Note: the PDK is modified. The flow below ran on IHP SG13G2 with a modified .lib file, in which the cells' delays, pin capacitances and power were randomly rescaled. The results are therefore not those of the original IHP SG13G2. The other PDK files (.lef, .gds, wire RC) are unchanged.

### src/rtl/rtc_cmd_sched_pkg.sv
// Shared encodings for the RTC command sequencer: register offsets, opcodes,
// RTC_CTL command values and the sequencer state/command types.
package rtc_cmd_sched_pkg;

    localparam logic [7:0]  RTC_CTL_ADDR  = 8'h00;
    localparam logic [7:0]  TICK_INC_ADDR = 8'h04;
    localparam logic [7:0]  SC_OFST_ADDR0 = 8'h08;
    localparam logic [7:0]  SC_OFST_ADDR1 = 8'h0C;
    localparam logic [7:0]  NS_OFST_ADDR  = 8'h10;

    localparam logic [31:0] RTC_CTL_LOAD  = 32'h1;
    localparam logic [31:0] RTC_CTL_CLEAR = 32'h2;

    localparam int unsigned NS_PER_SEC    = 1_000_000_000;

    typedef enum logic [1:0] {
        OP_SET_TIME = 2'd0,
        OP_CLEAR    = 2'd1,
        OP_SET_TICK = 2'd2,
        OP_RSVD     = 2'd3
    } op_e;

    typedef enum logic [3:0] {
        ST_IDLE,
        ST_LATCH,
        ST_W_SC0,
        ST_W_SC1,
        ST_W_NS,
        ST_GUARD,
        ST_W_CTL,
        ST_W_TICK,
        ST_DONE
    } state_e;

    typedef struct packed {
        op_e         op;
        logic [47:0] sc;
        logic [31:0] ns;
        logic [31:0] tick;
    } cmd_t;

    function automatic logic [31:0] ctl_value(input op_e op);
        return (op == OP_CLEAR) ? RTC_CTL_CLEAR : RTC_CTL_LOAD;
    endfunction

endpackage

### src/rtl/rtc_cmd_sched_arb.sv
// Two-way round-robin arbiter: host (bit 0) and servo (bit 1). The priority
// pointer only moves when both requesters compete.
module rtc_rr_arb2 (
    input  logic       clk,
    input  logic       rst_n,
    input  logic [1:0] req_i,
    input  logic       take_i,
    output logic [1:0] gnt_o
);

    // 0: host wins the next tie, 1: servo wins the next tie
    logic ptr_q, ptr_d;

    always_comb begin
        gnt_o = '0;
        ptr_d = ptr_q;
        case (req_i)
            2'b01: gnt_o = 2'b01;
            2'b10: gnt_o = 2'b10;
            2'b11: begin
                gnt_o = ptr_q ? 2'b10 : 2'b01;
                if (take_i) begin
                    ptr_d = ~ptr_q;
                end
            end
            default: gnt_o = '0;
        endcase
    end

    always_ff @(posedge clk or negedge rst_n) begin
        if (!rst_n) begin
            ptr_q <= 1'b0;
        end else begin
            ptr_q <= ptr_d;
        end
    end

endmodule

### src/rtl/rtc_cmd_sched.sv
// Sequences host/servo commands into the RTC register block as atomic
// multi-write bursts, holding the RTC_CTL commit off near the second rollover.
module rtc_cmd_sched
    import rtc_cmd_sched_pkg::*;
#(
    parameter int unsigned GUARD_NS = 1000,
    parameter int unsigned NS_MAX   = 999_999_999
) (
    input  logic        clk,
    input  logic        rst_n,

    input  logic        h_req_i,
    input  logic [1:0]  h_op_i,
    input  logic [47:0] h_sc_i,
    input  logic [31:0] h_ns_i,
    input  logic [31:0] h_tick_i,
    output logic        h_ack_o,
    output logic        h_err_o,

    input  logic        s_req_i,
    input  logic [1:0]  s_op_i,
    input  logic [47:0] s_sc_i,
    input  logic [31:0] s_ns_i,
    input  logic [31:0] s_tick_i,
    output logic        s_ack_o,
    output logic        s_err_o,

    input  logic [31:0] rtc_ns_i,

    output logic        reg_wr_o,
    output logic [7:0]  reg_addr_o,
    output logic [31:0] reg_wdata_o,
    input  logic        reg_rdy_i,

    output logic        busy_o,
    output logic [1:0]  gnt_o
);

    localparam logic [31:0] GUARD_START = 32'(NS_PER_SEC - GUARD_NS);
    localparam logic [31:0] NS_LIMIT    = 32'(NS_MAX);

    state_e     state_q, state_d;
    cmd_t       cmd_q, cmd_d;
    logic [1:0] own_q, own_d;
    logic       err_q, err_d;

    logic [1:0] arb_req;
    logic [1:0] arb_gnt;
    logic       arb_take;
    cmd_t       h_cmd;
    cmd_t       s_cmd;

    function automatic logic cmd_rejected(input cmd_t c);
        return (c.op == OP_RSVD) || ((c.op == OP_SET_TIME) && (c.ns > NS_LIMIT));
    endfunction

    assign arb_req = {s_req_i, h_req_i};
    assign h_cmd   = '{op: op_e'(h_op_i), sc: h_sc_i, ns: h_ns_i, tick: h_tick_i};
    assign s_cmd   = '{op: op_e'(s_op_i), sc: s_sc_i, ns: s_ns_i, tick: s_tick_i};

    rtc_rr_arb2 u_arb (
        .clk    (clk),
        .rst_n  (rst_n),
        .req_i  (arb_req),
        .take_i (arb_take),
        .gnt_o  (arb_gnt)
    );

    always_comb begin
        state_d     = state_q;
        cmd_d       = cmd_q;
        own_d       = own_q;
        err_d       = err_q;
        arb_take    = 1'b0;
        reg_wr_o    = 1'b0;
        reg_addr_o  = '0;
        reg_wdata_o = '0;
        h_ack_o     = 1'b0;
        h_err_o     = 1'b0;
        s_ack_o     = 1'b0;
        s_err_o     = 1'b0;

        case (state_q)
            ST_IDLE: begin
                err_d = 1'b0;
                if (|arb_req) begin
                    arb_take = 1'b1;
                    own_d    = arb_gnt;
                    cmd_d    = arb_gnt[1] ? s_cmd : h_cmd;
                    state_d  = ST_LATCH;
                end
            end

            ST_LATCH: begin
                // A rejected command takes a second LATCH cycle so its ack
                // lands at the same latency as a single-write command.
                if (err_q) begin
                    state_d = ST_DONE;
                end else if (cmd_rejected(cmd_q)) begin
                    err_d = 1'b1;
                end else begin
                    case (cmd_q.op)
                        OP_SET_TIME: state_d = ST_W_SC0;
                        OP_CLEAR:    state_d = ST_GUARD;
                        OP_SET_TICK: state_d = ST_W_TICK;
                        default:     state_d = ST_DONE;
                    endcase
                end
            end

            ST_W_SC0: begin
                reg_wr_o    = 1'b1;
                reg_addr_o  = SC_OFST_ADDR0;
                reg_wdata_o = {16'h0, cmd_q.sc[47:32]};
                if (reg_rdy_i) begin
                    state_d = ST_W_SC1;
                end
            end

            ST_W_SC1: begin
                reg_wr_o    = 1'b1;
                reg_addr_o  = SC_OFST_ADDR1;
                reg_wdata_o = cmd_q.sc[31:0];
                if (reg_rdy_i) begin
                    state_d = ST_W_NS;
                end
            end

            ST_W_NS: begin
                reg_wr_o    = 1'b1;
                reg_addr_o  = NS_OFST_ADDR;
                reg_wdata_o = cmd_q.ns;
                if (reg_rdy_i) begin
                    state_d = ST_GUARD;
                end
            end

            ST_GUARD: begin
                if (rtc_ns_i < GUARD_START) begin
                    state_d = ST_W_CTL;
                end
            end

            // Once the commit is on the bus it is not withdrawn, whatever
            // rtc_ns_i does during a reg_rdy_i stall.
            ST_W_CTL: begin
                reg_wr_o    = 1'b1;
                reg_addr_o  = RTC_CTL_ADDR;
                reg_wdata_o = ctl_value(cmd_q.op);
                if (reg_rdy_i) begin
                    state_d = ST_DONE;
                end
            end

            ST_W_TICK: begin
                reg_wr_o    = 1'b1;
                reg_addr_o  = TICK_INC_ADDR;
                reg_wdata_o = cmd_q.tick;
                if (reg_rdy_i) begin
                    state_d = ST_DONE;
                end
            end

            ST_DONE: begin
                h_ack_o = own_q[0];
                h_err_o = own_q[0] & err_q;
                s_ack_o = own_q[1];
                s_err_o = own_q[1] & err_q;
                state_d = ST_IDLE;
            end

            default: state_d = ST_IDLE;
        endcase
    end

    assign busy_o = (state_q != ST_IDLE) && (state_q != ST_DONE);
    assign gnt_o  = busy_o ? own_q : 2'b00;

    always_ff @(posedge clk or negedge rst_n) begin
        if (!rst_n) begin
            state_q <= ST_IDLE;
            cmd_q   <= '0;
            own_q   <= '0;
            err_q   <= 1'b0;
        end else begin
            state_q <= state_d;
            cmd_q   <= cmd_d;
            own_q   <= own_d;
            err_q   <= err_d;
        end
    end

endmodule
### config.mk
export PLATFORM = ihp-sg13g2
export DESIGN_NAME = rtc_cmd_sched
export DESIGN_NICKNAME = d
export VERILOG_FILES = /design/src/rtl/rtc_cmd_sched_pkg.sv /design/src/rtl/rtc_cmd_sched_arb.sv /design/src/rtl/rtc_cmd_sched.sv
export SDC_FILE = /design/constraint.sdc
export NUM_CORES = 1
export LEC_CHECK = 0
export BUFFER_PORTS_ARGS = -buffer_cell sg13g2_buf_2
export CAP_MARGIN = 20
export CORE_ASPECT_RATIO = 1.2
export CORE_MARGIN = 18
export CORE_UTILIZATION = 50
export CTS_CLUSTER_SIZE = 4
export DETAILED_ROUTE_END_ITERATION = 16
export GPL_TIMING_DRIVEN = 0
export HOLD_SLACK_MARGIN = 0.06
export LIB_FILES = /design/modified/sg13g2_stdcell_typ_1p20V_25C.lib
export PLACE_DENSITY = 0.79
export SLEW_MARGIN = 20
export SYNTH_ARGS = -nofsm -noshare
export SYNTH_HDL_FRONTEND = slang
export SYNTH_SLANG_ARGS = --single-unit
### constraint.sdc
create_clock -name clk -period 3.29 [get_ports clk]
set_input_delay 0.8225 -clock clk [delete_from_list [all_inputs] [get_ports clk]]
set_output_delay 0.8225 -clock clk [all_outputs]
set_load 0.01 [all_outputs]
### ihp-sg13g2_excerpts/config.mk
# Excerpt of ihp-sg13g2/config.mk
# The design's config.mk overrides what is set with ?=.
export DONT_USE_CELLS += \
sg13g2_lgcp_1 \
sg13g2_sighold \
sg13g2_slgcp_1 \
sg13g2_dfrbp_2
export CORE_MARGIN ?= 17.5
export PLACE_DENSITY ?= 0.65
export MIN_ROUTING_LAYER    ?= Metal2
export MAX_ROUTING_LAYER    ?= Metal5
### ihp-sg13g2_excerpts/tech.lef
# Excerpt of ihp-sg13g2/lef/sg13g2_tech.lef
LAYER Metal1
  TYPE ROUTING ;
  DIRECTION HORIZONTAL ;
  PITCH 0.42 ;
  WIDTH 0.16 ;
END Metal1
LAYER Metal2
  TYPE ROUTING ;
  DIRECTION VERTICAL ;
  PITCH 0.48 ;
  WIDTH 0.20 ;
END Metal2
LAYER Metal3
  TYPE ROUTING ;
  DIRECTION HORIZONTAL ;
  PITCH 0.42 ;
  WIDTH 0.20 ;
END Metal3
LAYER Metal4
  TYPE ROUTING ;
  DIRECTION VERTICAL ;
  PITCH 0.48 ;
  WIDTH 0.20 ;
END Metal4
LAYER Metal5
  TYPE ROUTING ;
  DIRECTION HORIZONTAL ;
  PITCH 0.42 ;
  WIDTH 0.20 ;
END Metal5
# Excerpt of ihp-sg13g2/lef/sg13g2_stdcell.lef
SITE CoreSite
  CLASS CORE ;
  SIZE 0.48 BY 3.78 ;
END CoreSite
### ihp-sg13g2_excerpts/setRC.tcl
# Excerpt of ihp-sg13g2/setRC.tcl
# kohm/um and pF/um, for estimates until the routed wires are extracted.
set_layer_rc -layer Metal2 -resistance 2.53519E-03 -capacitance 1.69121E-04
set_layer_rc -layer Metal3 -resistance 1.54329E-03 -capacitance 1.82832E-04
set_layer_rc -layer Metal4 -resistance 6.31424E-04 -capacitance 1.66454E-04
set_layer_rc -layer Metal5 -resistance 6.84051E-04 -capacitance 8.57431E-05
set_wire_rc -signal -resistance 2.07259E-03 -capacitance 1.73072E-04
set_wire_rc -clock -resistance 2.48603E-03 -capacitance 1.44812E-04
### ihp-sg13g2_excerpts/modified/cells.lib
/* modified .lib (not the original values) */
/* Excerpt of the modified library that the flow read. It holds, for a selection of cell families,
   the type with the most instances after synthesis. It also covers part of the worst setup path
   after layout. Some of that path's arcs have their delay table, with only the index points near
   the path's slews and loads. Where several tables fit an arc's edges, the slowest sets its delay;
   tables that set no delay on this path are left out. Further tables are examples, with their first
   few index points only. Everything else is left out. */
/* /design/modified/sg13g2_stdcell_typ_1p20V_25C.lib (modified) */
library (sg13g2_stdcell_typ_1p20V_25C) {
  delay_model : table_lookup;
  capacitive_load_unit (1,pf);
  leakage_power_unit : "1pW";
  time_unit : "1ns";
  voltage_unit : "1V";
  input_threshold_pct_fall : 50;
  input_threshold_pct_rise : 50;
  nom_voltage : 1.2;
  output_threshold_pct_fall : 50;
  output_threshold_pct_rise : 50;
  slew_lower_threshold_pct_fall : 20;
  slew_lower_threshold_pct_rise : 20;
  slew_upper_threshold_pct_fall : 80;
  slew_upper_threshold_pct_rise : 80;
  power_lut_template (POWER_7x7ds1) {
    variable_1 : input_transition_time;
    variable_2 : total_output_net_capacitance;
  }
  lu_table_template (TIMING_DELAY_7x7ds1) {
    variable_1 : input_net_transition;
    variable_2 : total_output_net_capacitance;
  }
  power_lut_template (passive_POWER_7x1ds1) {
    variable_1 : input_transition_time;
  }
  cell (sg13g2_a21oi_1) {
    area : 9.072;
    cell_leakage_power : 91.5816;
    pin (Y) {
      direction : "output";
      function : "!((A1*A2)+B1)";
      internal_power () {
        related_pin : "B1";
        rise_power (POWER_7x7ds1) {
          index_1 ("0.0186, 0.0966, 0.174");
          index_2 ("0.001, 0.0234, 0.039");
          values ( \
            "0.00288826, 0.00346453, 0.00341137", \
            "0.00281171, 0.00314401, 0.00320587", \
            "0.00301004, 0.00304542, 0.00312206" \
          );
        }
      }
    }
    pin (A1) {
      direction : "input";
      capacitance : 0.00289336;
      rise_capacitance : 0.00286648;
      fall_capacitance : 0.00292024;
    }
    pin (A2) {
      direction : "input";
      capacitance : 0.00292751;
      rise_capacitance : 0.00297199;
      fall_capacitance : 0.00288303;
    }
    pin (B1) {
      direction : "input";
      capacitance : 0.00276316;
      rise_capacitance : 0.00283085;
      fall_capacitance : 0.00269548;
    }
  }
  cell (sg13g2_a22oi_1) {
    area : 10.8486;
    pin (Y) {
      direction : "output";
      function : "!((A1*A2)+(B1*B2))";
      timing () {
        related_pin : "B1";
        timing_sense : negative_unate;
        timing_type : combinational;
        when : "(A1 * !A2)";
        cell_fall (TIMING_DELAY_7x7ds1) {
          index_1 ("0.174, 0.3294");
          index_2 ("0.001, 0.0234");
          values ( \
            "0.0613697, 0.153031", \
            "0.0774843, 0.19236" \
          );
        }
      }
    }
    pin (A1) {
      direction : "input";
      capacitance : 0.00297947;
      rise_capacitance : 0.00295735;
      fall_capacitance : 0.00300158;
    }
    pin (A2) {
      direction : "input";
      capacitance : 0.00297186;
      rise_capacitance : 0.00302118;
      fall_capacitance : 0.00292256;
    }
    pin (B1) {
      direction : "input";
      capacitance : 0.00291636;
      rise_capacitance : 0.00304805;
      fall_capacitance : 0.00278467;
    }
    pin (B2) {
      direction : "input";
      capacitance : 0.00289477;
      rise_capacitance : 0.00295564;
      fall_capacitance : 0.00283392;
    }
  }
  cell (sg13g2_and2_1) {
    area : 9.072;
    cell_leakage_power : 130.73;
    pin (X) {
      direction : "output";
      function : "(A*B)";
      timing () {
        related_pin : "A";
        timing_sense : positive_unate;
        timing_type : combinational;
        cell_rise (TIMING_DELAY_7x7ds1) {
          index_1 ("0.0186, 0.0966");
          index_2 ("0.001, 0.0234, 0.039");
          values ( \
            "0.0815459, 0.166151, 0.219906", \
            "0.121139, 0.206941, 0.260603" \
          );
        }
      }
      internal_power () {
        related_pin : "B";
        rise_power (POWER_7x7ds1) {
          index_1 ("0.0186, 0.0966");
          index_2 ("0.001, 0.0234");
          values ( \
            "0.00754897, 0.00793777", \
            "0.0073108, 0.00765885" \
          );
        }
      }
    }
    pin (A) {
      direction : "input";
      capacitance : 0.00223745;
      rise_capacitance : 0.00223905;
      fall_capacitance : 0.00223585;
    }
    pin (B) {
      direction : "input";
      capacitance : 0.00223179;
      rise_capacitance : 0.00227876;
      fall_capacitance : 0.00218481;
    }
  }
  cell (sg13g2_buf_1) {
    area : 7.2576;
    pin (X) {
      direction : "output";
      function : "A";
      timing () {
        related_pin : "A";
        timing_sense : positive_unate;
        timing_type : combinational;
        cell_fall (TIMING_DELAY_7x7ds1) {
          index_1 ("0.0186, 0.0966");
          index_2 ("0.039, 0.0648");
          values ( \
            "0.134208, 0.188158", \
            "0.16646, 0.220453" \
          );
        }
      }
    }
    pin (A) {
      direction : "input";
      capacitance : 0.00199178;
      rise_capacitance : 0.0020176;
      fall_capacitance : 0.00196596;
    }
  }
  cell (sg13g2_buf_2) {
    area : 9.072;
    pin (X) {
      direction : "output";
      function : "A";
      timing () {
        related_pin : "A";
        timing_sense : positive_unate;
        timing_type : combinational;
        cell_rise (TIMING_DELAY_7x7ds1) {
          index_1 ("0.0186, 0.0966, 0.174");
          index_2 ("0.001, 0.0468");
          values ( \
            "0.0527042, 0.11863", \
            "0.0878979, 0.15484", \
            "0.110669, 0.179003" \
          );
        }
      }
    }
    pin (A) {
      direction : "input";
      capacitance : 0.00230495;
      rise_capacitance : 0.00234344;
      fall_capacitance : 0.00226646;
    }
  }
  cell (sg13g2_buf_8) {
    area : 23.5872;
    cell_leakage_power : 803.52;
    pin (X) {
      direction : "output";
      function : "A";
    }
    pin (A) {
      direction : "input";
      capacitance : 0.00753789;
      rise_capacitance : 0.00766379;
      fall_capacitance : 0.00741199;
    }
  }
  cell (sg13g2_dfrbpq_1) {
    area : 48.9888;
    cell_leakage_power : 597.304;
    pin (Q) {
      direction : "output";
      function : "IQ";
      timing () {
        related_pin : "CLK";
        timing_sense : non_unate;
        timing_type : rising_edge;
        cell_rise (TIMING_DELAY_7x7ds1) {
          index_1 ("0.0186, 0.0966, 0.174");
          index_2 ("0.001, 0.0234, 0.039");
          values ( \
            "0.201642, 0.285807, 0.341685", \
            "0.250109, 0.335016, 0.391043", \
            "0.283222, 0.367973, 0.423986" \
          );
        }
      }
    }
    pin (CLK) {
      direction : "input";
      capacitance : 0.00240962;
      rise_capacitance : 0.00258333;
      fall_capacitance : 0.00220696;
      internal_power () {
        rise_power (passive_POWER_7x1ds1) {
          index_1 ("0.0186, 0.0966");
          values ( \
            "0.0123724, 0.0119398" \
          );
        }
      }
    }
    pin (D) {
      direction : "input";
      capacitance : 0.00123507;
      rise_capacitance : 0.00122629;
      fall_capacitance : 0.00124386;
    }
    pin (RESET_B) {
      direction : "input";
      capacitance : 0.00442539;
      rise_capacitance : 0.00443403;
      fall_capacitance : 0.00441819;
    }
    ff (IQ,IQN) {
      clear : "RESET_B'";
      clocked_on : "CLK";
      next_state : "D";
    }
  }
  cell (sg13g2_inv_1) {
    area : 5.4432;
    cell_leakage_power : 63.6332;
    pin (Y) {
      direction : "output";
      function : "!(A)";
      timing () {
        related_pin : "A";
        timing_sense : negative_unate;
        timing_type : combinational;
        cell_fall (TIMING_DELAY_7x7ds1) {
          index_1 ("0.0186, 0.0966, 0.174, 0.3294");
          index_2 ("0.001, 0.0234, 0.039");
          values ( \
            "0.0184919, 0.0670978, 0.0991454", \
            "0.0369063, 0.109601, 0.144598", \
            "0.0468783, 0.141262, 0.18244", \
            "0.0594903, 0.188641, 0.241761" \
          );
        }
      }
    }
    pin (A) {
      direction : "input";
      capacitance : 0.00246601;
      rise_capacitance : 0.00251051;
      fall_capacitance : 0.00242151;
    }
  }
  cell (sg13g2_mux2_2) {
    area : 19.9584;
    cell_leakage_power : 213.411;
    pin (X) {
      direction : "output";
      function : "(!S*A0)+(S*A1)";
      timing () {
        related_pin : "A0";
        timing_sense : positive_unate;
        timing_type : combinational;
        cell_rise (TIMING_DELAY_7x7ds1) {
          index_1 ("0.0186, 0.0966");
          index_2 ("0.001, 0.0468");
          values ( \
            "0.0783099, 0.145953", \
            "0.111089, 0.179122" \
          );
        }
      }
    }
    pin (A0) {
      direction : "input";
      capacitance : 0.0019959;
      rise_capacitance : 0.00202432;
      fall_capacitance : 0.00196747;
    }
    pin (A1) {
      direction : "input";
      capacitance : 0.00207019;
      rise_capacitance : 0.00209871;
      fall_capacitance : 0.00204168;
    }
    pin (S) {
      direction : "input";
      capacitance : 0.00363037;
      rise_capacitance : 0.00366379;
      fall_capacitance : 0.00359694;
    }
  }
  cell (sg13g2_nand2_1) {
    area : 7.2576;
    cell_leakage_power : 77.9958;
    pin (Y) {
      direction : "output";
      function : "!(A*B)";
      timing () {
        related_pin : "B";
        timing_sense : negative_unate;
        timing_type : combinational;
        cell_rise (TIMING_DELAY_7x7ds1) {
          index_1 ("0.0186, 0.0966");
          index_2 ("0.001, 0.0234, 0.039");
          values ( \
            "0.0206537, 0.0703849, 0.104158", \
            "0.0407445, 0.104109, 0.13885" \
          );
        }
      }
    }
    pin (A) {
      direction : "input";
      capacitance : 0.00213559;
      rise_capacitance : 0.00216645;
      fall_capacitance : 0.00210472;
    }
    pin (B) {
      direction : "input";
      capacitance : 0.00220381;
      rise_capacitance : 0.00229106;
      fall_capacitance : 0.00211655;
    }
  }
  cell (sg13g2_nor2_1) {
    area : 7.2576;
    cell_leakage_power : 71.3142;
    pin (Y) {
      direction : "output";
      function : "!(A+B)";
    }
    pin (A) {
      direction : "input";
      capacitance : 0.00255417;
      rise_capacitance : 0.00253023;
      fall_capacitance : 0.00257811;
    }
    pin (B) {
      direction : "input";
      capacitance : 0.00245201;
      rise_capacitance : 0.00251393;
      fall_capacitance : 0.00239009;
    }
  }
  cell (sg13g2_nor2_2) {
    area : 10.8864;
    pin (Y) {
      direction : "output";
      function : "!(A+B)";
      timing () {
        related_pin : "A";
        timing_sense : negative_unate;
        timing_type : combinational;
        cell_rise (TIMING_DELAY_7x7ds1) {
          index_1 ("0.174, 0.3294, 0.6408");
          index_2 ("0.0234, 0.039");
          values ( \
            "0.131799, 0.171851", \
            "0.162756, 0.208824", \
            "0.207995, 0.266605" \
          );
        }
      }
    }
    pin (A) {
      direction : "input";
      capacitance : 0.00487479;
      rise_capacitance : 0.00483638;
      fall_capacitance : 0.00491319;
    }
    pin (B) {
      direction : "input";
      capacitance : 0.00470763;
      rise_capacitance : 0.00483094;
      fall_capacitance : 0.00458431;
    }
  }
  cell (sg13g2_o21ai_1) {
    area : 9.072;
    cell_leakage_power : 135.505;
    pin (Y) {
      direction : "output";
      function : "!((A1+A2)*B1)";
      timing () {
        related_pin : "A1";
        timing_sense : negative_unate;
        timing_type : combinational;
        cell_rise (TIMING_DELAY_7x7ds1) {
          index_1 ("0.0186, 0.0966");
          index_2 ("0.001, 0.0234");
          values ( \
            "0.0521364, 0.174429", \
            "0.0743717, 0.199705" \
          );
        }
      }
    }
    pin (A1) {
      direction : "input";
      capacitance : 0.00259609;
      rise_capacitance : 0.00266742;
      fall_capacitance : 0.00252477;
    }
    pin (A2) {
      direction : "input";
      capacitance : 0.00257226;
      rise_capacitance : 0.00271621;
      fall_capacitance : 0.00242832;
    }
    pin (B1) {
      direction : "input";
      capacitance : 0.00247142;
      rise_capacitance : 0.00254071;
      fall_capacitance : 0.00240212;
    }
  }
  cell (sg13g2_or3_2) {
    area : 14.5152;
    cell_leakage_power : 166.977;
    pin (X) {
      direction : "output";
      function : "(A+B+C)";
      timing () {
        related_pin : "A";
        timing_sense : positive_unate;
        timing_type : combinational;
        cell_rise (TIMING_DELAY_7x7ds1) {
          index_1 ("0.0186, 0.0966");
          index_2 ("0.001, 0.0468, 0.078");
          values ( \
            "0.0580856, 0.115538, 0.149801", \
            "0.0922311, 0.150235, 0.184399" \
          );
        }
      }
    }
    pin (A) {
      direction : "input";
      capacitance : 0.00178413;
      rise_capacitance : 0.00178985;
      fall_capacitance : 0.0017784;
    }
    pin (B) {
      direction : "input";
      capacitance : 0.00173986;
      rise_capacitance : 0.00176387;
      fall_capacitance : 0.00171586;
    }
    pin (C) {
      direction : "input";
      capacitance : 0.00165373;
      rise_capacitance : 0.00172155;
      fall_capacitance : 0.00158591;
    }
  }
  cell (sg13g2_tielo) {
    area : 7.2576;
    cell_leakage_power : 72.8885;
    pin (L_LO) {
      direction : "output";
      function : "0";
    }
  }
  cell (sg13g2_xnor2_1) {
    area : 14.5152;
    cell_leakage_power : 153.866;
    pin (Y) {
      direction : "output";
      function : "!(A^B)";
      timing () {
        related_pin : "A";
        timing_sense : non_unate;
        timing_type : combinational;
        cell_rise (TIMING_DELAY_7x7ds1) {
          index_1 ("0.0186, 0.0966");
          index_2 ("0.001, 0.0234");
          values ( \
            "0.0478686, 0.164045", \
            "0.0721053, 0.192353" \
          );
        }
      }
    }
    pin (A) {
      direction : "input";
      capacitance : 0.00522826;
      rise_capacitance : 0.00525913;
      fall_capacitance : 0.0051974;
    }
    pin (B) {
      direction : "input";
      capacitance : 0.00473213;
      rise_capacitance : 0.00475194;
      fall_capacitance : 0.00471232;
    }
  }
}
Results with the modified .lib:
# == Cells and area after synthesis, for the excerpt's cell types ==
# synth_cell_usage
cell_type,n,total_area_um2
a21oi_1,233,2113.8
and2_1,141,1279.2
nor2_1,129,936.2
dfrbpq_1,122,5976.6
nand2_1,39,283.0
a22oi_1,32,347.2
buf_8,26,613.3
o21ai_1,26,235.9
buf_2,23,208.7
buf_1,23,166.9
inv_1,6,32.7
mux2_2,3,59.9
or3_2,2,29.0
xnor2_1,2,29.0
nor2_2,2,21.8
tielo,1,7.3
other types (18),67,927.2
total,877,13267.5

# == Slew, load and delay along the final worst setup path ==
# Extracted parasitics: loads include the wires, and delays are computed at the effective capacitance, not at the whole load.
# layout_launch
path_kind,flip-flop to output port
launch_clk_at_ns,0.3216
# layout_arcs
cell_type,pins,edges,wire_delay_in_ns,in_slew_ns,load_cap_pF,arc_delay_ns,out_arrival_ns
dfrbpq_1,CLK to Q,rise to rise,0.0000,0.0220,0.0186,0.2697,0.5913
buf_16,A to X,rise to rise,0.0001,0.1069,0.0167,0.0940,0.6854
buf_1,A to X,rise to rise,0.0002,0.0211,0.0408,0.1547,0.8403
inv_1,A to Y,rise to fall,0.0006,0.1608,0.0106,0.0839,0.9247
buf_2,A to X,fall to fall,0.0000,0.0601,0.0187,0.0980,1.0228
buf_1,A to X,fall to fall,0.0002,0.0388,0.0625,0.1911,1.2141
nor2_2,A to Y,fall to rise,0.0012,0.1854,0.0382,0.1721,1.3874
buf_2,A to X,rise to rise,0.0003,0.1486,0.0127,0.1205,1.5082
buf_1,A to X,rise to rise,0.0001,0.0388,0.0461,0.1755,1.6838
a22oi_1,B1 to Y,rise to fall,0.0014,0.1810,0.0065,0.0847,1.7699
nand2_1,B to Y,fall to rise,0.0001,0.0616,0.0030,0.0367,1.8067
buf_2,A to X,rise to rise,0.0000,0.0263,0.0160,0.0776,1.8843
# layout_capture
arrival_ns,1.8846
required_time_ns,2.4675
setup_slack_ns,0.5829

Results with the modified .lib:
==> key figures <==
Outcome
  – Status: finished with violations
  – Violated checks: fanout limit

STA
  – Setup TNS: 0 ps
  – Max Fclk: 369 MHz
  – Tmin final: 2710 ps
  – Post-route clock period utilization: 82.3%
  – RSZ-0062 raised after global routing: no
  – Fin Clk Skew: 7.23 ps
  – Fin. max-slew vios: 0
  – Fin. Hold Viols: 0
  – Final setup viols: 0
  – Setup slack after layout: 583 ps
  – Relative slew slack: 83.8%
  – Max-fanout violation count: 1
  – Tightest Pin Transition: 406 ps

CTS
  – Inserted Clock Buffers: 49
  – CTS H-tree depth: 5
  – Post-CTS setup buffers: 0
  – Clock Tree Root: buf_8
  – CTS clock-pin slew for the worst setup and hold paths: 20 ps
  – Clock Path Buffers: 3
  – Skew-Pair Late Insertion Delay: 320 ps
  – Cts hold-fix bufs: 0
  – Clock sink count: 122
  – CTS tree: done
  – Post-CTS resize count: 0

Placement
  – Final Wtd Congestion: 0.566
  – Number of placed instances, taps included: 1270
  – Dpl ws: 939 ps
  – Buffers on Ports: 304
  – Dpl hpwl: 34300 µm

Power
  – Pleak: 738 nW
  – Total power: 8.90 mW
  – Peak supply drop: 10.9 mV
  – Power per cell area: 489 nW/µm²

Setup path
  – WP data required: 2470 ps
  – CP arrival: 1880 ps
  – Element type at the critical path end: primary output
  – Worst setup SP type: flip-flop
  – Worst r2r path cells: 12
  – Worst-path cell chain: buf_16, buf_1, inv_1, buf_2, buf_1, nor2_2, buf_2, buf_1, a22oi_1, nand2_1, buf_2
  – CP Class: flip-flop to primary output
  – CP Max Fanout: 8
  – CP max stage delay: 270 ps
  – CP max stage cell: dfrbpq_1
  – R2R setup slack: 1330 ps

Floorplanning
  – Die ar.: 39600 µm²
  – Chip height: 214 µm
  – Core Region: 25800 µm²
  – FP Rows: 46
  – I/O pin total: 313
  – Die width: 185 µm
  – Starting Density: 51.4%
  – Tap Cells: 0

Logic synthesis
  – Mean post-synth cell area: 15.1 µm²
  – FF+latch count, synth: 122
  – Synth top area share: 45.0%
  – Number of distinct library cells after synthesis: 34
  – Post-synth top flop: dfrbpq_1
  – Area leader, netlist: dfrbpq_1
  – Sequential area share after synthesis: 45.0%
  – Syn Std Cell Area: 13300 µm²
  – Ys Warns: 1
  – Largest cells by area after synthesis: dfrbpq_1, a21oi_1, and2_1
  – Synth Instances: 877

Hold path
  – Worst hold path cell count: 1
  – Hold Path Class: flip-flop to flip-flop

Global route
  – Gr ovfl total: 0
  – First-pass GRT wire length: 59600 µm
  – Vias in the first global route: 7855
  – Largest net degree at the start of global routing: 17
  – Total GRT Usage: 13.7%
  – Initial antenna violation count: 0

Route
  – Total routed wirelength: 41800 µm
  – Drt pass-1 iters: 5
  – Routed Antenna Nets: 0
  – Drt via density: 5.92
  – Post-route DRC: 0
  – Vias: 7847
  – 1st-iter DRT viols: 560
  – Routed len/inst: 31.5 µm

Final layout
  – Multi-input logic area: 6070 µm²
  – Ant. Diodes: 0
  – Layout fillers: 1264
  – Sequential standard cell area: 5980 µm²
  – Share of cells above drive strength 1: 33.0%
  – Nets: 1586
  – Area grow syn2layout: 37.2%
  – Fin cells: 1325

Run
  – Max Cap Viol: 0
## metal layers
| layer | track usage, % | vias to the layer above | routed length (µm) |
|---|---|---|---|
| Metal1 | - | 3973 | - |
| Metal2 | 35.0 | 3587 | 21500 |
| Metal3 | 20.9 | 285 | 18100 |
| Metal4 | 0.657 | 2 | 2210 |
| Metal5 | 0 | - | 4 |
## power by group
part	switching (mW)	internal (mW)
Clock	0.522	1.90
Combinational	1.33	1.49
Sequential	0.266	3.38
Total	2.12	6.78
## placed cells by master (no fill, tap or decap), types with 19 or more instances in the layout
cell type / Yosys / layout
a21oi_1: 233 / 233
a21oi_2: 20 / 20
a22oi_1: 32 / 32
and2_1: 141 / 141
buf_1: 23 / 108
buf_16: 3 / 19
buf_2: 23 / 327
buf_8: 26 / 59
dfrbpq_1: 122 / 122
nand2_1: 39 / 39
nor2_1: 129 / 129
o21ai_1: 26 / 26
## critical path, delay by kind of cell, from the launching register on
family / cells / cell delay (ps)
flops: 1 / 270
buf+inv: 8 / 990
compound gates: 1 / 80
simple gates: 2 / 210
## final timing paths
| kind | to | from |
|---|---|---|
| max | reg_wdata_o[14] | state_q[2] |
| min | u_arb.ptr_q | u_arb.ptr_q |
| max reg2reg | cmd_q[109] | state_q[2] |
| min reg2reg | u_arb.ptr_q | u_arb.ptr_q |
| max in group asynchronous | cmd_q[62] | rst_n |
| min in group asynchronous | cmd_q[72] | rst_n |
## per-stage QoR
step	cell area (µm²)	hold slack [ps]	util (%)
global route	18200	343	70.6
detailed placement	16700	321	64.6
global placement	16100	320	62.3
CTS	18200	332	70.6
finish	18200	333	70.6
floorplan	13300	303	-
## synth_stat cells, types with 3 or more instances
| cell | instances |
|---|---|
| a21oi_1 | 233 |
| a21oi_2 | 20 |
| a22oi_1 | 32 |
| and2_1 | 141 |
| and3_1 | 5 |
| buf_1 | 23 |
| buf_16 | 3 |
| buf_2 | 23 |
| buf_4 | 3 |
| buf_8 | 26 |
| dfrbpq_1 | 122 |
| inv_1 | 6 |
| mux2_2 | 3 |
| nand2_1 | 39 |
| nand2b_1 | 3 |
| nand3_1 | 3 |
| nand4_1 | 3 |
| nor2_1 | 129 |
| nor2b_1 | 6 |
| nor3_1 | 7 |
| o21ai_1 | 26 |
## registers in the layout, indices dropped and copies added (netlist names)
signal and cells:
own_q 2, cmd_q 114, err_q 1, u_arb.ptr_q 1, state_q 4
## logic make-up after synthesis
kind of cell | count (synthesis) | synth area share (%)
simple gates | 347 | 21.9
compound gates | 315 | 22.9
flops | 122 | 45.0
buf+inv | 85 | 9.14
mux | 5 | 0.725
xor+xnor | 2 | 0.219
other cells | 1 | 0.0547
## layout make-up
type / instances / share of cell area (%)
Clock inverter: 6 / 0.179
Buffer: 78 / 6.42
Inverter: 7 / 0.239
Tie cell: 5 / 0.199
Timing Repair Buffer: 389 / 18.5
Sequential cell: 122 / 32.8
Multi-Input combinational cell: 669 / 33.3
Clock buffer: 49 / 8.26
No activity file was read; power rests on OpenSTA's default activity.
